===== src/rtl/gray_updown_counter_if.sv =====
`default_nettype none
// ============================================================================
// Module      : gray_updown_counter_if
// Description : Control and result bundle for gray_updown_counter.
//               master : drives enable / up / load / load_gray and
//                        observes gray / bin / tc
//               slave  : the counter itself
//   enable    count enable
//   up        direction, 1 = increment, 0 = decrement
//   load      synchronous load strobe
//   load_gray Gray-encoded value to load
//   gray      registered Gray-code count
//   bin       registered binary view of gray
//   tc        terminal-count / boundary flag (combinational)
// Revision    : 1.0 - initial release
// ============================================================================
interface gray_updown_counter_if #(
  parameter int WIDTH = 3
);
  logic             enable;
  logic             up;
  logic             load;
  logic [WIDTH-1:0] load_gray;
  logic [WIDTH-1:0] gray;
  logic [WIDTH-1:0] bin;
  logic             tc;

  modport master (
    output enable, up, load, load_gray,
    input  gray, bin, tc
  );

  modport slave (
    input  enable, up, load, load_gray,
    output gray, bin, tc
  );
endinterface
`default_nettype wire


===== src/rtl/gray_updown_counter.sv =====
`default_nettype none
// ============================================================================
// Module      : gray_updown_counter
// Description : Parametrised up/down Gray-code counter with clock enable,
//               synchronous Gray-encoded parallel load, wrap or saturate
//               behaviour at the range ends, a registered binary view and a
//               terminal-count flag.
//   clk       rising-edge clock
//   reset     asynchronous active-high reset
//   bus       gray_updown_counter_if.slave (enable, up, load, load_gray in;
//             gray, bin, tc out). Interface WIDTH must equal WIDTH here.
// Parameters  : WIDTH (>=2), SATURATE (0 wrap / 1 hold), RESET_VALUE (binary)
// Revision    : 1.0 - initial release
// ============================================================================
module gray_updown_counter #(
  parameter int WIDTH       = 3,
  parameter int SATURATE    = 0,
  parameter int RESET_VALUE = 0
) (
  input  wire logic              clk,
  input  wire logic              reset,
  gray_updown_counter_if.slave   bus
);

  localparam logic [WIDTH-1:0] c_all_ones   = '1;
  localparam logic [WIDTH-1:0] c_zero       = '0;
  localparam logic [WIDTH-1:0] c_reset_bin  = RESET_VALUE[WIDTH-1:0];
  localparam logic [WIDTH-1:0] c_reset_gray = c_reset_bin ^ (c_reset_bin >> 1);
  localparam bit               c_saturate   = (SATURATE != 0);

  logic [WIDTH-1:0] r_bin;
  logic [WIDTH-1:0] r_gray;

  logic [WIDTH-1:0] w_load_bin;
  logic [WIDTH-1:0] w_step_bin;
  logic [WIDTH-1:0] w_count_bin;
  logic             w_at_top;
  logic             w_at_bottom;
  logic             w_at_boundary;

  // Gray-to-binary: each binary bit is the XOR of all Gray bits at or above
  // it. Written as a reduction so no bit depends on another bit of the same
  // vector.
  generate
    for (genvar i = 0; i < WIDTH; i++) begin : g_g2b
      assign w_load_bin[i] = ^(bus.load_gray >> i);
    end
  endgenerate

  assign w_at_top      = (r_bin == c_all_ones);
  assign w_at_bottom   = (r_bin == c_zero);
  // Boundary in the direction of travel; used both for tc and saturation.
  assign w_at_boundary = (bus.up & w_at_top) | (~bus.up & w_at_bottom);

  // Modular step naturally gives wrap; saturate mode simply holds instead.
  assign w_step_bin  = bus.up ? (r_bin + 1'b1) : (r_bin - 1'b1);
  assign w_count_bin = (c_saturate && w_at_boundary) ? r_bin : w_step_bin;

  always_ff @(posedge clk or posedge reset) begin
    if (reset) begin
      r_bin  <= c_reset_bin;
      r_gray <= c_reset_gray;
    end else if (bus.load) begin
      r_bin  <= w_load_bin;
      r_gray <= bus.load_gray;
    end else if (bus.enable) begin
      r_bin  <= w_count_bin;
      r_gray <= w_count_bin ^ (w_count_bin >> 1);
    end
  end

  assign bus.bin  = r_bin;
  assign bus.gray = r_gray;
  assign bus.tc   = bus.enable & ~bus.load & w_at_boundary;

endmodule
`default_nettype wire


===== src/flat_wrapper.sv =====
// flat-port wrapper written by rule: the top's interface ports become plain ports
module gray_updown_counter_flat 
#(
  parameter int WIDTH       = 3,
  parameter int SATURATE    = 0,
  parameter int RESET_VALUE = 0
)
  (clk, reset, bus_enable, bus_up, bus_load, bus_load_gray, bus_gray, bus_bin, bus_tc);
  gray_updown_counter_if #(.WIDTH(WIDTH)) bus_i ();
  input  wire logic clk;
  input  wire logic reset;
  input wire logic [$bits(bus_i.enable)-1:0] bus_enable;
  input wire logic [$bits(bus_i.up)-1:0] bus_up;
  input wire logic [$bits(bus_i.load)-1:0] bus_load;
  input wire logic [$bits(bus_i.load_gray)-1:0] bus_load_gray;
  output wire logic [$bits(bus_i.gray)-1:0] bus_gray;
  output wire logic [$bits(bus_i.bin)-1:0] bus_bin;
  output wire logic [$bits(bus_i.tc)-1:0] bus_tc;
  assign bus_i.enable = bus_enable;
  assign bus_i.up = bus_up;
  assign bus_i.load = bus_load;
  assign bus_i.load_gray = bus_load_gray;
  assign bus_gray = bus_i.gray;
  assign bus_bin = bus_i.bin;
  assign bus_tc = bus_i.tc;
  gray_updown_counter #(.WIDTH(WIDTH), .SATURATE(SATURATE), .RESET_VALUE(RESET_VALUE)) u_core (.clk(clk), .reset(reset), .bus(bus_i));
endmodule

===== config.mk =====
export PLATFORM = asap7
export DESIGN_NAME = gray_updown_counter_flat
export DESIGN_NICKNAME = d
export VERILOG_FILES = /design/src/rtl/gray_updown_counter_if.sv /design/src/rtl/gray_updown_counter.sv /design/src/flat_wrapper.sv
export SDC_FILE = /design/constraint.sdc
export NUM_CORES = 1
export LEC_CHECK = 0
export BUFFER_PORTS_ARGS = -buffer_cell BUFx2_ASAP7_75t_R
export CAP_MARGIN = 25
export CORE_MARGIN = 1
export CORE_UTILIZATION = 34
export CORNER = TC
export DETAILED_ROUTE_END_ITERATION = 7
export PLACE_DENSITY_LB_ADDON = 0.05
export SLEW_MARGIN = 20
export SYNTH_ARGS = -nofsm -noshare
export SYNTH_HDL_FRONTEND = slang
export SYNTH_SLANG_ARGS = --single-unit

===== constraint.sdc =====
# times in ps, capacitances in fF
create_clock -name clk -period 680 [get_ports clk]
set_input_delay 136 -clock clk [delete_from_list [all_inputs] [get_ports clk]]
set_output_delay 136 -clock clk [all_outputs]
set_load 0.5 [all_outputs]

* Word-level counts from Yosys, hierarchy flattened
Index checks and enable logic that the tools add are counted.
Operators by class: add/subtract/negate cells 2, equality and inequality tests 1, mux-type cells 5, bitwise operators 8, reduce and logical (&&, ||, !) cells 5
Operators with widths (count):
- $mux 3 | 5
- $reduce_xor 3->1 | 3
- $and 1x1->1 | 4
- $add 3x1->3 const B | 1
- $eq 3x3->1 const B | 1
- $logic_not 3->1 | 1
- $sub 3x1->3 const B | 1
- $xor 3x2->3 | 1
- $not 1->1 | 2
- $reduce_bool 2->1 | 1
- $or 1x1->1 | 1
Word-level totals: register bits 6, input port bits 8, word-level logic and storage cells 23

* Longest topological paths before layout
Gate-level depths: netlist of run 1.
depth after elaboration 5, mapped depth 5, gate-level depth less buffers 5

* Worst setup path before layout of run 1
No wires, ideal clock.
kind input-to-output, start input bus_load, end output bus_tc, arrival time 215.1 ps, slack 328.9 ps, stages on the path 4, path through BUFx3 INVx2 AND2x2 OA21x2
Between the ends: longest elaborated chain between the ends 3
Ends and longest elaborated chain:
- from (decl) | RTL line flat_wrapper.sv:14 | input wire logic [$bits(bus_i.load)-1:0] bus_load;
- $not 1->1 | RTL line gray_updown_counter.sv:74 | assign bus.tc = bus.enable & ~bus.load & w_at_boundary;
- $and 1x1->1 (2 in series) | RTL line gray_updown_counter.sv:74
- to (decl) | RTL line flat_wrapper.sv:18 | output wire logic [$bits(bus_i.tc)-1:0] bus_tc;
No other way between the ends.

* Worst setup path after layout of run 1
start input bus_up, end output bus_tc
Between the ends: longest elaborated chain between the ends 4, elaborated cells on any way between the ends 5
Ends and longest elaborated chain:
- from (decl) | RTL line flat_wrapper.sv:13 | input wire logic [$bits(bus_i.up)-1:0] bus_up;
- $not 1->1 | RTL line gray_updown_counter.sv:53 | assign w_at_boundary = (bus.up & w_at_top) | (~bus.up & w_at_bottom);
- $and 1x1->1 | RTL line gray_updown_counter.sv:53
- $or 1x1->1 * | RTL line gray_updown_counter.sv:53
- $and 1x1->1 * | RTL line gray_updown_counter.sv:74
Mark *: on every way between the ends. The rest lies on a longest branch, timed or not.

==> summary.txt, run 1 <==
Synthesis
  – Netlist cell types: 23
  – Area leader, netlist: DFFASRHQNx1
  – Sequential fraction of the synthesis area: 0.307
  – Top-area cell type share of the netlist area: 0.307
  – Top cells by area, synth: DFFASRHQNx1 (31%), XNOR2x1 (8.5%), INVx1 (6.4%)
  – Post-synth top flop: DFFASRHQNx1
  – Avg Cell Area, Syn: ~0.13 um^2
  – Syn Inst Count: 47
  – Async set-reset flop share out of synthesis: 1.00
  – Most common cell in the netlist: INVx1
  – Yosys warns: 1
  – Commonest cells in the netlist: INVx1 (9), DFFASRHQNx1 (5), AND2x2 (3), AND4x1 (3), XNOR2x1 (3)
  – Synthesized flop and latch total: 5
  – Synth Cell Area: about 6 um^2

Power and ir drop
  – Power per cell area: around 4500 nW/um^2
  – Total power: around 0.037 mW
  – IR drop worst, VDD: 0.000771 V
  – Leakage: 4.92 nW

Critical path
  – Critical Path Most Common Cell: BUFx2
  – R2r setup slk: 395 ps
  – CP startpoint: bus_up
  – CP Capture Type: output port
  – Critical path type: primary input to output port
  – Crit-path max FO: 4
  – WP data arrival: 247 ps
  – Cells along the critical path: BUFx2 -> INVx1 -> AND4x1 -> OA21x2 -> BUFx2
  – Worst Setup EP: bus_tc
  – Reg-to-reg endpoint: u_core.bus.gray[1]$_DFFE_PP0P_
  – CP Depth: 5
  – Top delay family on crit path: buffers and inverters
  – R2R depth: 5
  – CP peak stage delay: approximately 32 ps
  – WP data required: about 540 ps
  – Setup crit start kind: primary input
  – RR Startpoint: u_core.bus.bin[0]$_DFFE_PP0P_
  – CP max-delay cell: AND4x1
  – Buffers & Inverters on Critical Path: 3

Finish
  – Fillers: 102
  – ANT cells: 0
  – Area occupied by multi-input gates: 3.43 um^2
  – Area grow syn2layout: 33.3%
  – Post-Layout Cell Count: between 90 and 100
  – Register area: 1.90 um^2
  – Share of cells above drive strength 1: 0.470
  – Nets: 76
  – Finished Cell Area: 8.24 um^2

Drt
  – Pre-Repair DR Iteration Count: 1
  – Drt drc: 0
  – Via count: 440
  – Iteration-0 DRC Markers: 0
  – Drt total wl: 104 um
  – Post-route ant nets: 0
  – DR WL/cell: 1.08 um
  – Vias/cell: 4.58

Timing
  – Setup-failing EPs final: 0
  – Fmax: 2610 MHz
  – Skew final: 1.45 ps
  – Max-slew violation count: 0
  – Slew @ Worst Pin: roughly 76 ps
  – Min cycle time layout: 383 ps
  – Slew margin rel.: 0.762
  – RSZ-0062 raised after global routing: no
  – Final Hold Slack: ~91 ps
  – Final hold vios: 0
  – Setup TNS: 0 ps
  – Final Cycle Share: 0.563

Clocking
  – Skew-Pair Late Insertion Delay: 35 ps
  – Cts repair resizes: 0
  – Clock sink count: 5
  – Post-CTS Setup Repair Bufs: 0
  – CTS root buffer: BUFx2
  – Clock slew at reported path FFs: 12 ps
  – Post-CTS Hold Fix Bufs: 0
  – CTS tree: done
  – Clock buffer depth: 2
  – # H-tree levels: 1
  – CTS Buf Count: 3

Job
  – Max-cap violations: 0

Run status
  – Outcome: complete, no violations

Floorplanning
  – Row count: 15
  – Die area: 39.2 um^2
  – Starting Density: 0.362
  – Die H: 6.26 um
  – Ports: 15
  – Core area: approximately 17 um^2
  – Die Wd: 6.26 um

Global routing
  – Global route overflow: 0
  – First-pass GRT wire length: 173 um
  – Gr usage total: 0.0384
  – Largest net degree at the start of global routing: 9
  – Vias in the first global route: 444

Placed design
  – Placed cell areas: 7.95 um^2
  – Hpwl dp: just over 90 um
  – Placed cells: 92
  – IO buf count: 14
  – Gpl congestion: around 0.47

Hold path
  – Worst Hold Class: flop to flop
[area by class of cell]
type / count / area share
clock buffer: 4 / 0.0354
inverter: 11 / 0.0619
multi-input combinational: 27 / 0.416
sequential: 5 / 0.230
tap: 30 / 0.106
tie: 5 / 0.0265
timing repair buffer: 14 / 0.124
[flip-flops by register name, indices dropped and copies added (netlist names)]
| register | cells |
|---|---|
| u_core.bus.bin | 2 |
| u_core.bus.gray | 3 |
[worst min path at each step]
stage	from	endpoint	slack [ps]	depth (start not counted)
floorplan	u_core.bus.gray[1]$_DFFE_PP0P_	u_core.bus.gray[1]$_DFFE_PP0P_	86	2
CTS	u_core.bus.gray[1]$_DFFE_PP0P_	u_core.bus.gray[1]$_DFFE_PP0P_	91	2
global placement	u_core.bus.gray[1]$_DFFE_PP0P_	u_core.bus.gray[1]$_DFFE_PP0P_	95	2
detailed placement	u_core.bus.gray[1]$_DFFE_PP0P_	u_core.bus.gray[1]$_DFFE_PP0P_	91	2
global route	u_core.bus.gray[1]$_DFFE_PP0P_	u_core.bus.gray[1]$_DFFE_PP0P_	93	2
finish	u_core.bus.gray[1]$_DFFE_PP0P_	u_core.bus.gray[1]$_DFFE_PP0P_	91	2
[worst reg2reg max path: cells and delay by family (launching register included)]
family / cells / stage delay [ps]
compound gates: 1 / 29
fa+ha+maj: 1 / 74
flops: 1 / 71
buf+inv: 1 / 30
xor+xnor: 2 / 65
[stage by stage]
step                      setup slack, ps   util
after floorplan                       329      -
after global placement                297  0.466
after detailed placement              297  0.466
after CTS                             296  0.483
after global routing                  293  0.483
final                                 297  0.483
[logic make-up (layout without fill, tap and decap cells)]
kind of cell               count (synthesis)  in the layout  synth area share
xor gates and xnor gates                   7              7             0.191
buffers and inverters                     14             29             0.132
AOI/OAI and AO/OA                          9              9             0.182
adders and majority gates                  1              1            0.0330
DFF                                        5              5             0.307
other                                      1              5           0.00708
and+or+nand+nor                           10             10             0.149
[placed cells by master (no fill, tap or decap), types with 3 or more instances in the layout]
master and n:
TIEHIx1 5, DFFASRHQNx1 5, XNOR2x1 3, AND4x1 3
BUFx2 18, INVx1 9, AND2x2 3
[report_power, final]
group          switching, mW  total [mW]  internal [mW]
Clock                0.00344     0.00932        0.00588
Combinational        0.00780      0.0172        0.00934
Sequential           0.00148      0.0110        0.00953
[per-layer routing]
| layer | vias to the layer above | global-route usage | wire length [um] |
|---|---|---|---|
| M1 | 172 | - | - |
| M2 | 234 | 0.0743 | 38 |
| M3 | 24 | 0.0623 | 46 |
| M4 | 10 | 0.0356 | 14 |
| M5 | 0 | 0.0212 | 5 |
| M6 | 0 | 0 | 0 |
| M7 | - | 0 | 0 |
Note: power is estimated with default switching activity, not from simulation.
==> run 2, diff against run 1 <==
Settings changed: ABC_AREA set to 1.
Clock period 680 ps to 370 ps, I/O delays scaled along.
==> run 2 against run 1 <==
Flip-flop and latch count stayed put. Die area is 0.99% lower. Cell area is 1.8% higher. Largest cell class unchanged.
==> summary.txt, run 2 <==
Clocking
  – Post-CTS Setup Repair Bufs: 0 (unchanged)
  – Post-CTS Hold Fix Bufs: 0 (unchanged)
  – Clock buffer depth: 2 (unchanged)
  – Cts repair resizes: 0 (unchanged)
  – Clock sink count: 5 (unchanged)
  – Skew-Pair Late Insertion Delay: 35 ps (about the same)
  – CTS tree: done
  – CTS root buffer: BUFx2
  – CTS Buf Count: 3 (unchanged)
  – # H-tree levels: 1 (unchanged)
  – Clock slew at reported path FFs: 13 ps (about the same)

Timing
  – Slew margin rel.: 0.736 (-0.0264)
  – Max-slew violation count: 0 (unchanged)
  – Min cycle time layout: 284 ps
  – Final hold vios: 0 (unchanged)
  – Slew @ Worst Pin: 84.6 ps (+8.46 ps)
  – Final Hold Slack: 44.3 ps (-46.2 ps)
  – RSZ-0062 raised after global routing: no
  – Final worst-path setup slack: 86.2 ps (-211 ps)
  – Final Cycle Share: 0.767
  – Setup-failing EPs final: 0 (unchanged)
  – Fmax: between 3000 and 4000 MHz
  – Setup TNS: 0 ps (unchanged)
  – Skew final: 1.73 ps (+0.281 ps)

Placed design
  – Gpl congestion: 0.493 (+5.8%)
  – IO buf count: 14 (unchanged)
  – Hpwl dp: 100 um (+8.7%)
  – Placed cell areas: 8.09 um^2 (+1.8%)
  – Placed cells: 94 (+2.2%)
  – DP Worst Slack: 95.8 ps (-201 ps)

Floorplanning
  – Die Wd: 6.23 um (-0.49%)
  – Row count: 15 (unchanged)
  – Ports: 15 (unchanged)
  – Starting Density: 0.362 (-0.000513)
  – Die area: 38.9 um^2 (-0.99%)
  – Core area: 16.8 um^2 (-1.3%)
  – Die H: 6.23 um (-0.49%)

Synthesis
  – Synth Cell Area: 6.09 um^2 (-1.4%)
  – Post-synth top flop: DFFASRHQNx1
  – Top cells by area, synth: DFFASRHQNx1 (31%), AND2x2 (5.7%), INVx1 (5.7%)
  – Avg Cell Area, Syn: 0.130 um^2 (-1.4%)
  – Async set-reset flop share out of synthesis: 1.00 (unchanged)
  – Top-area cell type share of the netlist area: 0.311 (+0.00440)
  – Yosys warns: 1 (unchanged)
  – Commonest cells in the netlist: INVx1 (8), DFFASRHQNx1 (5), AND2x2 (4)
  – Area leader, netlist: DFFASRHQNx1
  – Sequential fraction of the synthesis area: 0.311 (+0.00440)
  – Netlist cell types: 26 (+13%)
  – Most common cell in the netlist: INVx1
  – Syn Inst Count: 47 (unchanged)
  – Synthesized flop and latch total: 5 (unchanged)

Finish
  – Fillers: 114 (+12%)
  – Fin util: 0.498 (+0.0149)
  – Commonest non-fill, non-tap cell in the layout: BUFx2
  – Finished Cell Area: 8.38 um^2 (+1.8%)
  – Most frequent cells in the layout: BUFx2 (18), INVx1 (8), DFFASRHQNx1 (5), TIEHIx1 (5), AND2x2 (4)
  – Nets: 78 (+2.6%)
  – Share of cells above drive strength 1: 0.456 (-0.0138)
  – Area grow syn2layout: 37.6%
  – ANT cells: 0 (unchanged)
  – Post-Layout Cell Count: 98 (+2.1%)
  – Max reg flops: 3 (unchanged)

Drt
  – Vias/cell: 4.36 (-4.9%)
  – Via count: 427 (-3.0%)
  – Post-route ant nets: 0 (unchanged)
  – Iteration-0 DRC Markers: 1 (+1)
  – DR WL/cell: 1.07 um (-1.1%)
  – Drt drc: 0 (unchanged)
  – Drt total wl: 105 um (+0.96%)
  – Pre-Repair DR Iteration Count: 2 (+1)

Critical path
  – Crit-path max FO: 4 (unchanged)
  – CP Capture Type: output port
  – R2R depth: 5 (unchanged)
  – Setup crit start kind: flop
  – WP data required: 296 ps (-248 ps)
  – WP data arrival: 210 ps (-37 ps)
  – R2r setup slk: 109 ps (-286 ps)
  – Reg-to-reg endpoint: u_core.bus.gray[1]$_DFFE_PP0P_
  – Critical path type: flop to output port
  – RR Startpoint: u_core.bus.bin[1]$_DFFE_PP0P_

Global routing
  – First-pass GRT wire length: 182 um (+5.2%)
  – Global route overflow: 0 (unchanged)
  – Gr usage total: 0.0396 (+0.00123)
  – Largest net degree at the start of global routing: 7 (-2)
  – Vias in the first global route: 445 (+0.23%)

Run status
  – Outcome: complete, no violations

Power and ir drop
  – Leakage: 5.24 nW (+6.7%)
  – Total power: 0.0740 mW (+97%)
  – Power per cell area: 8830 nW/um^2 (+94%)
  – IR drop worst, VDD: 0.00156 V (+100%)

Job
  – Max-cap violations: 0 (unchanged)

Hold path
  – Worst Hold Class: primary input to async pin
run 2: where the power goes:
part | internal [mW] | switching [mW]
clock | 0.0108 | 0.00640
sequential | 0.0186 | 0.00310
combinational | 0.0174 | 0.0178
total | 0.0468 | 0.0273
run 2: per-layer routing:
layer	part of all wire	global-route usage	vias to the layer above	wire, um
M6	0	0	0	0
M3	0.46	0.0735	17	48
M2	0.37	0.0802	227	39
M5	0.048	0.0238	0	5
M1	-	-	175	-
M4	0.10	0.0185	8	11
M7	0	0	-	0
run 2: cell type report:
class	instances	area, um^2	area share
tie	5	0.219	0.0261
multi-input combinational	30	3.59	0.428
inverter	10	0.496	0.0591
sequential	5	1.90	0.226
timing repair buffer	14	1.02	0.122
clock buffer	4	0.292	0.0348
tap	30	0.875	0.104
run 2: worst max-delay path by stage:
stage | cells past startpoint | end | startpoint
2_1_floorplan | 5 | u_core.bus.gray[1]$_DFFE_PP0P_ | u_core.bus.bin[1]$_DFFE_PP0P_
3_3_place_gp | 6 | u_core.bus.gray[1]$_DFFE_PP0P_ | bus_up
3_5_place_dp | 6 | u_core.bus.gray[1]$_DFFE_PP0P_ | bus_up
4_1_cts | 4 | bus_tc | u_core.bus.bin[0]$_DFFE_PP0P_
5_1_grt | 4 | bus_tc | u_core.bus.bin[0]$_DFFE_PP0P_
6_report | 4 | bus_tc | u_core.bus.bin[0]$_DFFE_PP0P_
run 2: kinds of logic (layout without fill, tap and decap cells):
family | after synthesis | in the layout | synth area share
AO/OA/AOI/OAI | 7 | 7 | 0.127
XOR/XNOR | 5 | 5 | 0.139
adder cells (fa/ha/maj) | 1 | 1 | 0.0335
buffers and inverters | 11 | 28 | 0.0933
flip-flops | 5 | 5 | 0.311
other | 1 | 5 | 0.00718
AND/OR/NAND/NOR | 17 | 17 | 0.289
run 2: worst max-delay path: stages (launching register included):
cell,delay [ps]
DFFASRHQNx1,72
INVx1,30
AND4x1,34
OA21x2,22
BUFx2,17
==> run 3, diff against run 2 <==
Clock period 370 ps to 290 ps, I/O delays scaled along.
==> run 3 against run 2 <==
Global-route usage increased by 0.20 points. Final cell count grew 2.0%. Die area is the same. Via count is 5.9% higher. First-iteration DRC count down 100%. Clock power grew 27%. Register-to-register slack got worse by 82 ps. Critical path type unchanged. Critical endpoint unchanged.
==> summary.txt, run 3 (synthesized netlist as in run 2, its figures left out) <==
Global routing
  – Gr usage total: 0.0417 (+0.00205)
  – Vias in the first global route: 459 (+3.1%)
  – Global route overflow: 0 (unchanged)
  – First-pass GRT wire length: 189 um (+3.8%)
  – Largest net degree at the start of global routing: 7 (unchanged)

Power and ir drop
  – IR drop worst, VDD: 0.00235 V (+51%)
  – Switch Pwr: 0.0356 mW (+31%)
  – Pint: 0.0632 mW (+35%)
  – Sw Share: 0.360 (-0.00813)
  – Leakage: 5.45 nW (+3.9%)
  – Reg power frac: 0.278 (-0.015)
  – Comb pwr share: 0.501 (+0.026)
  – Power per cell area: 11600 nW/um^2 (+31%)
  – Clk pwr share: 0.221 (-0.012)

Timing
  – Setup-failing EPs final: 0 (unchanged)
  – Min cycle time layout: 278 ps
  – Final Hold Slack: 27.9 ps (-16.4 ps)
  – Final hold vios: 0 (unchanged)
  – Slew margin rel.: 0.772 (+0.0359)
  – Max-slew violation count: 0 (unchanged)
  – Setup TNS: 0 ps (unchanged)
  – Fmax: between 3000 and 4000 MHz
  – Final Cycle Share: 0.958
  – RSZ-0062 raised after global routing: no
  – Slew @ Worst Pin: 73.1 ps (-11.5 ps)
  – Skew final: 1.57 ps (-0.157 ps)

Finish
  – Max reg flops: 3 (unchanged)
  – Commonest non-fill, non-tap cell in the layout: BUFx2
  – Register area: 1.90 um^2 (unchanged)
  – Share of cells above drive strength 1: 0.471 (+0.0155)
  – ANT cells: 0 (unchanged)
  – Most frequent cells in the layout: BUFx2 (18), INVx1 (8), DFFASRHQNx1 (5), TIEHIx1 (5), AND2x2 (4)
  – Nets: 80 (+2.6%)
  – Fillers: 106 (-7.0%)
  – Area occupied by multi-input gates: 3.59 um^2 (unchanged)
  – Area grow syn2layout: 40.4%

Job
  – Max-cap violations: 0 (unchanged)

Clocking
  – Skew-Pair Late Insertion Delay: 35 ps (about the same)
  – Post-CTS Setup Repair Bufs: 0 (unchanged)
  – CTS tree: done
  – Post-CTS Hold Fix Bufs: 0 (unchanged)
  – Clock slew at reported path FFs: 12 ps (about the same)
  – Clock sink count: 5 (unchanged)
  – Cts repair resizes: 0 (unchanged)
  – Clock buffer depth: 2 (unchanged)
  – CTS root buffer: BUFx2
  – # H-tree levels: 1 (unchanged)
  – CTS Buf Count: 3 (unchanged)

Floorplanning
  – Die H: 6.23 um (unchanged)
  – Ports: 15 (unchanged)
  – Row count: 15 (unchanged)
  – Starting Density: 0.362 (unchanged)
  – Die Wd: 6.23 um (unchanged)
  – Core area: 16.8 um^2 (unchanged)
  – Die area: 38.9 um^2 (unchanged)

Run status
  – Outcome: complete, no violations

Drt
  – M2 wire length: 44 um (+13%)
  – DR WL/cell: 1.08 um (+0.80%)
  – Pre-Repair DR Iteration Count: 1 (-1)
  – Post-route ant nets: 0 (unchanged)
  – M3 wire len: 46 um (-4.2%)
  – Via count: 452 (+5.9%)
  – Drt drc: 0 (unchanged)
  – Vias/cell: 4.52 (+3.7%)
  – Drt total wl: 108 um (+2.9%)
  – WL M4: 10 um (-9.1%)
  – Iteration-0 DRC Markers: 0 (-1)

Critical path
  – CP Capture Type: output port
  – WP data required: 232 ps (-64 ps)
  – CP max-delay cell: DFFASRHQNx1
  – Cells along the critical path: INVx1 -> BUFx3 -> AND4x1 -> OA21x2 -> BUFx2
  – Setup crit start kind: flop
  – Critical path type: flop to output port
  – WP data arrival: 220 ps (+10 ps)
  – R2R depth: 6 (+1)
  – Crit-path max FO: 3 (-1)
  – CP peak stage delay: 67 ps (-4 ps)

Hold path
  – Worst Hold Class: primary input to async pin

Placed design
  – IO buf count: 14 (unchanged)
  – Gpl congestion: 0.490 (-0.69%)
  – Hpwl dp: 97.5 um (-2.6%)
[run 3: final cells by class]
cell class	instances	area share
multi-input cells	30	0.419
well taps	30	0.102
tie cells	5	0.0256
inverters	10	0.0579
flip-flops and latches	5	0.221
repair buffers	16	0.140
clock buffers	4	0.0341
[run 3: power by group through the flow]
stage	Sequential, mW	Clock, mW	Combinational (mW)
floorplan	0.0272	0	0.0352
global placement	0.0280	0	0.0502
detailed placement	0.0277	0	0.0503
CTS	0.0276	0.0222	0.0502
global route	0.0279	0.0233	0.0522
finish	0.0275	0.0218	0.0495
[run 3: metrics by stage]
step                      worst slack [ps]  power (mW)  std cells  instance area [um^2]   util
after detailed placement              24.0      0.0779         96                  8.27  0.491
after CTS                             11.6       0.100        100                  8.56  0.508
after global placement                23.8      0.0782         96                  8.27  0.491
after global routing                  2.82       0.103        100                  8.56  0.508
final                                 12.3      0.0989        100                  8.56  0.508
after floorplan                       41.1      0.0624         51                  6.27      -
[run 3: per-layer routing]
metal | share of wire | GRT usage
M2 | 0.41 | 0.0867
M3 | 0.43 | 0.0726
M6 | 0 | 0
M4 | 0.093 | 0.0232
M7 | 0 | 0
M5 | 0.056 | 0.0249
[run 3: final timing paths]
check / start / to / slack, ps
hold reg to reg: u_core.bus.gray[0]$_DFFE_PP0P_ / u_core.bus.gray[0]$_DFFE_PP0P_ / 75
min in group clk: bus_load_gray[0] / u_core.bus.bin[0]$_DFFE_PP0P_ / 57
hold / removal: reset / u_core.bus.gray[2]$_DFFE_PP0P_ / 28
setup / recovery: u_core.bus.bin[1]$_DFFE_PP0P_ / bus_tc / 12
setup reg to reg: u_core.bus.bin[0]$_DFFE_PP0P_ / u_core.bus.gray[1]$_DFFE_PP0P_ / 27
max in group asynchronous: reset / u_core.bus.gray[0]$_DFFE_PP0P_ / 250
[run 3: worst max-delay path, delay by kind of cell, from the launching register on]
family | cells | cell delay [ps]
AND/OR/NAND/NOR | 1 | 27
AO/OA/AOI/OAI | 1 | 22
buffers and inverters | 3 | 68
flip-flops | 1 | 67
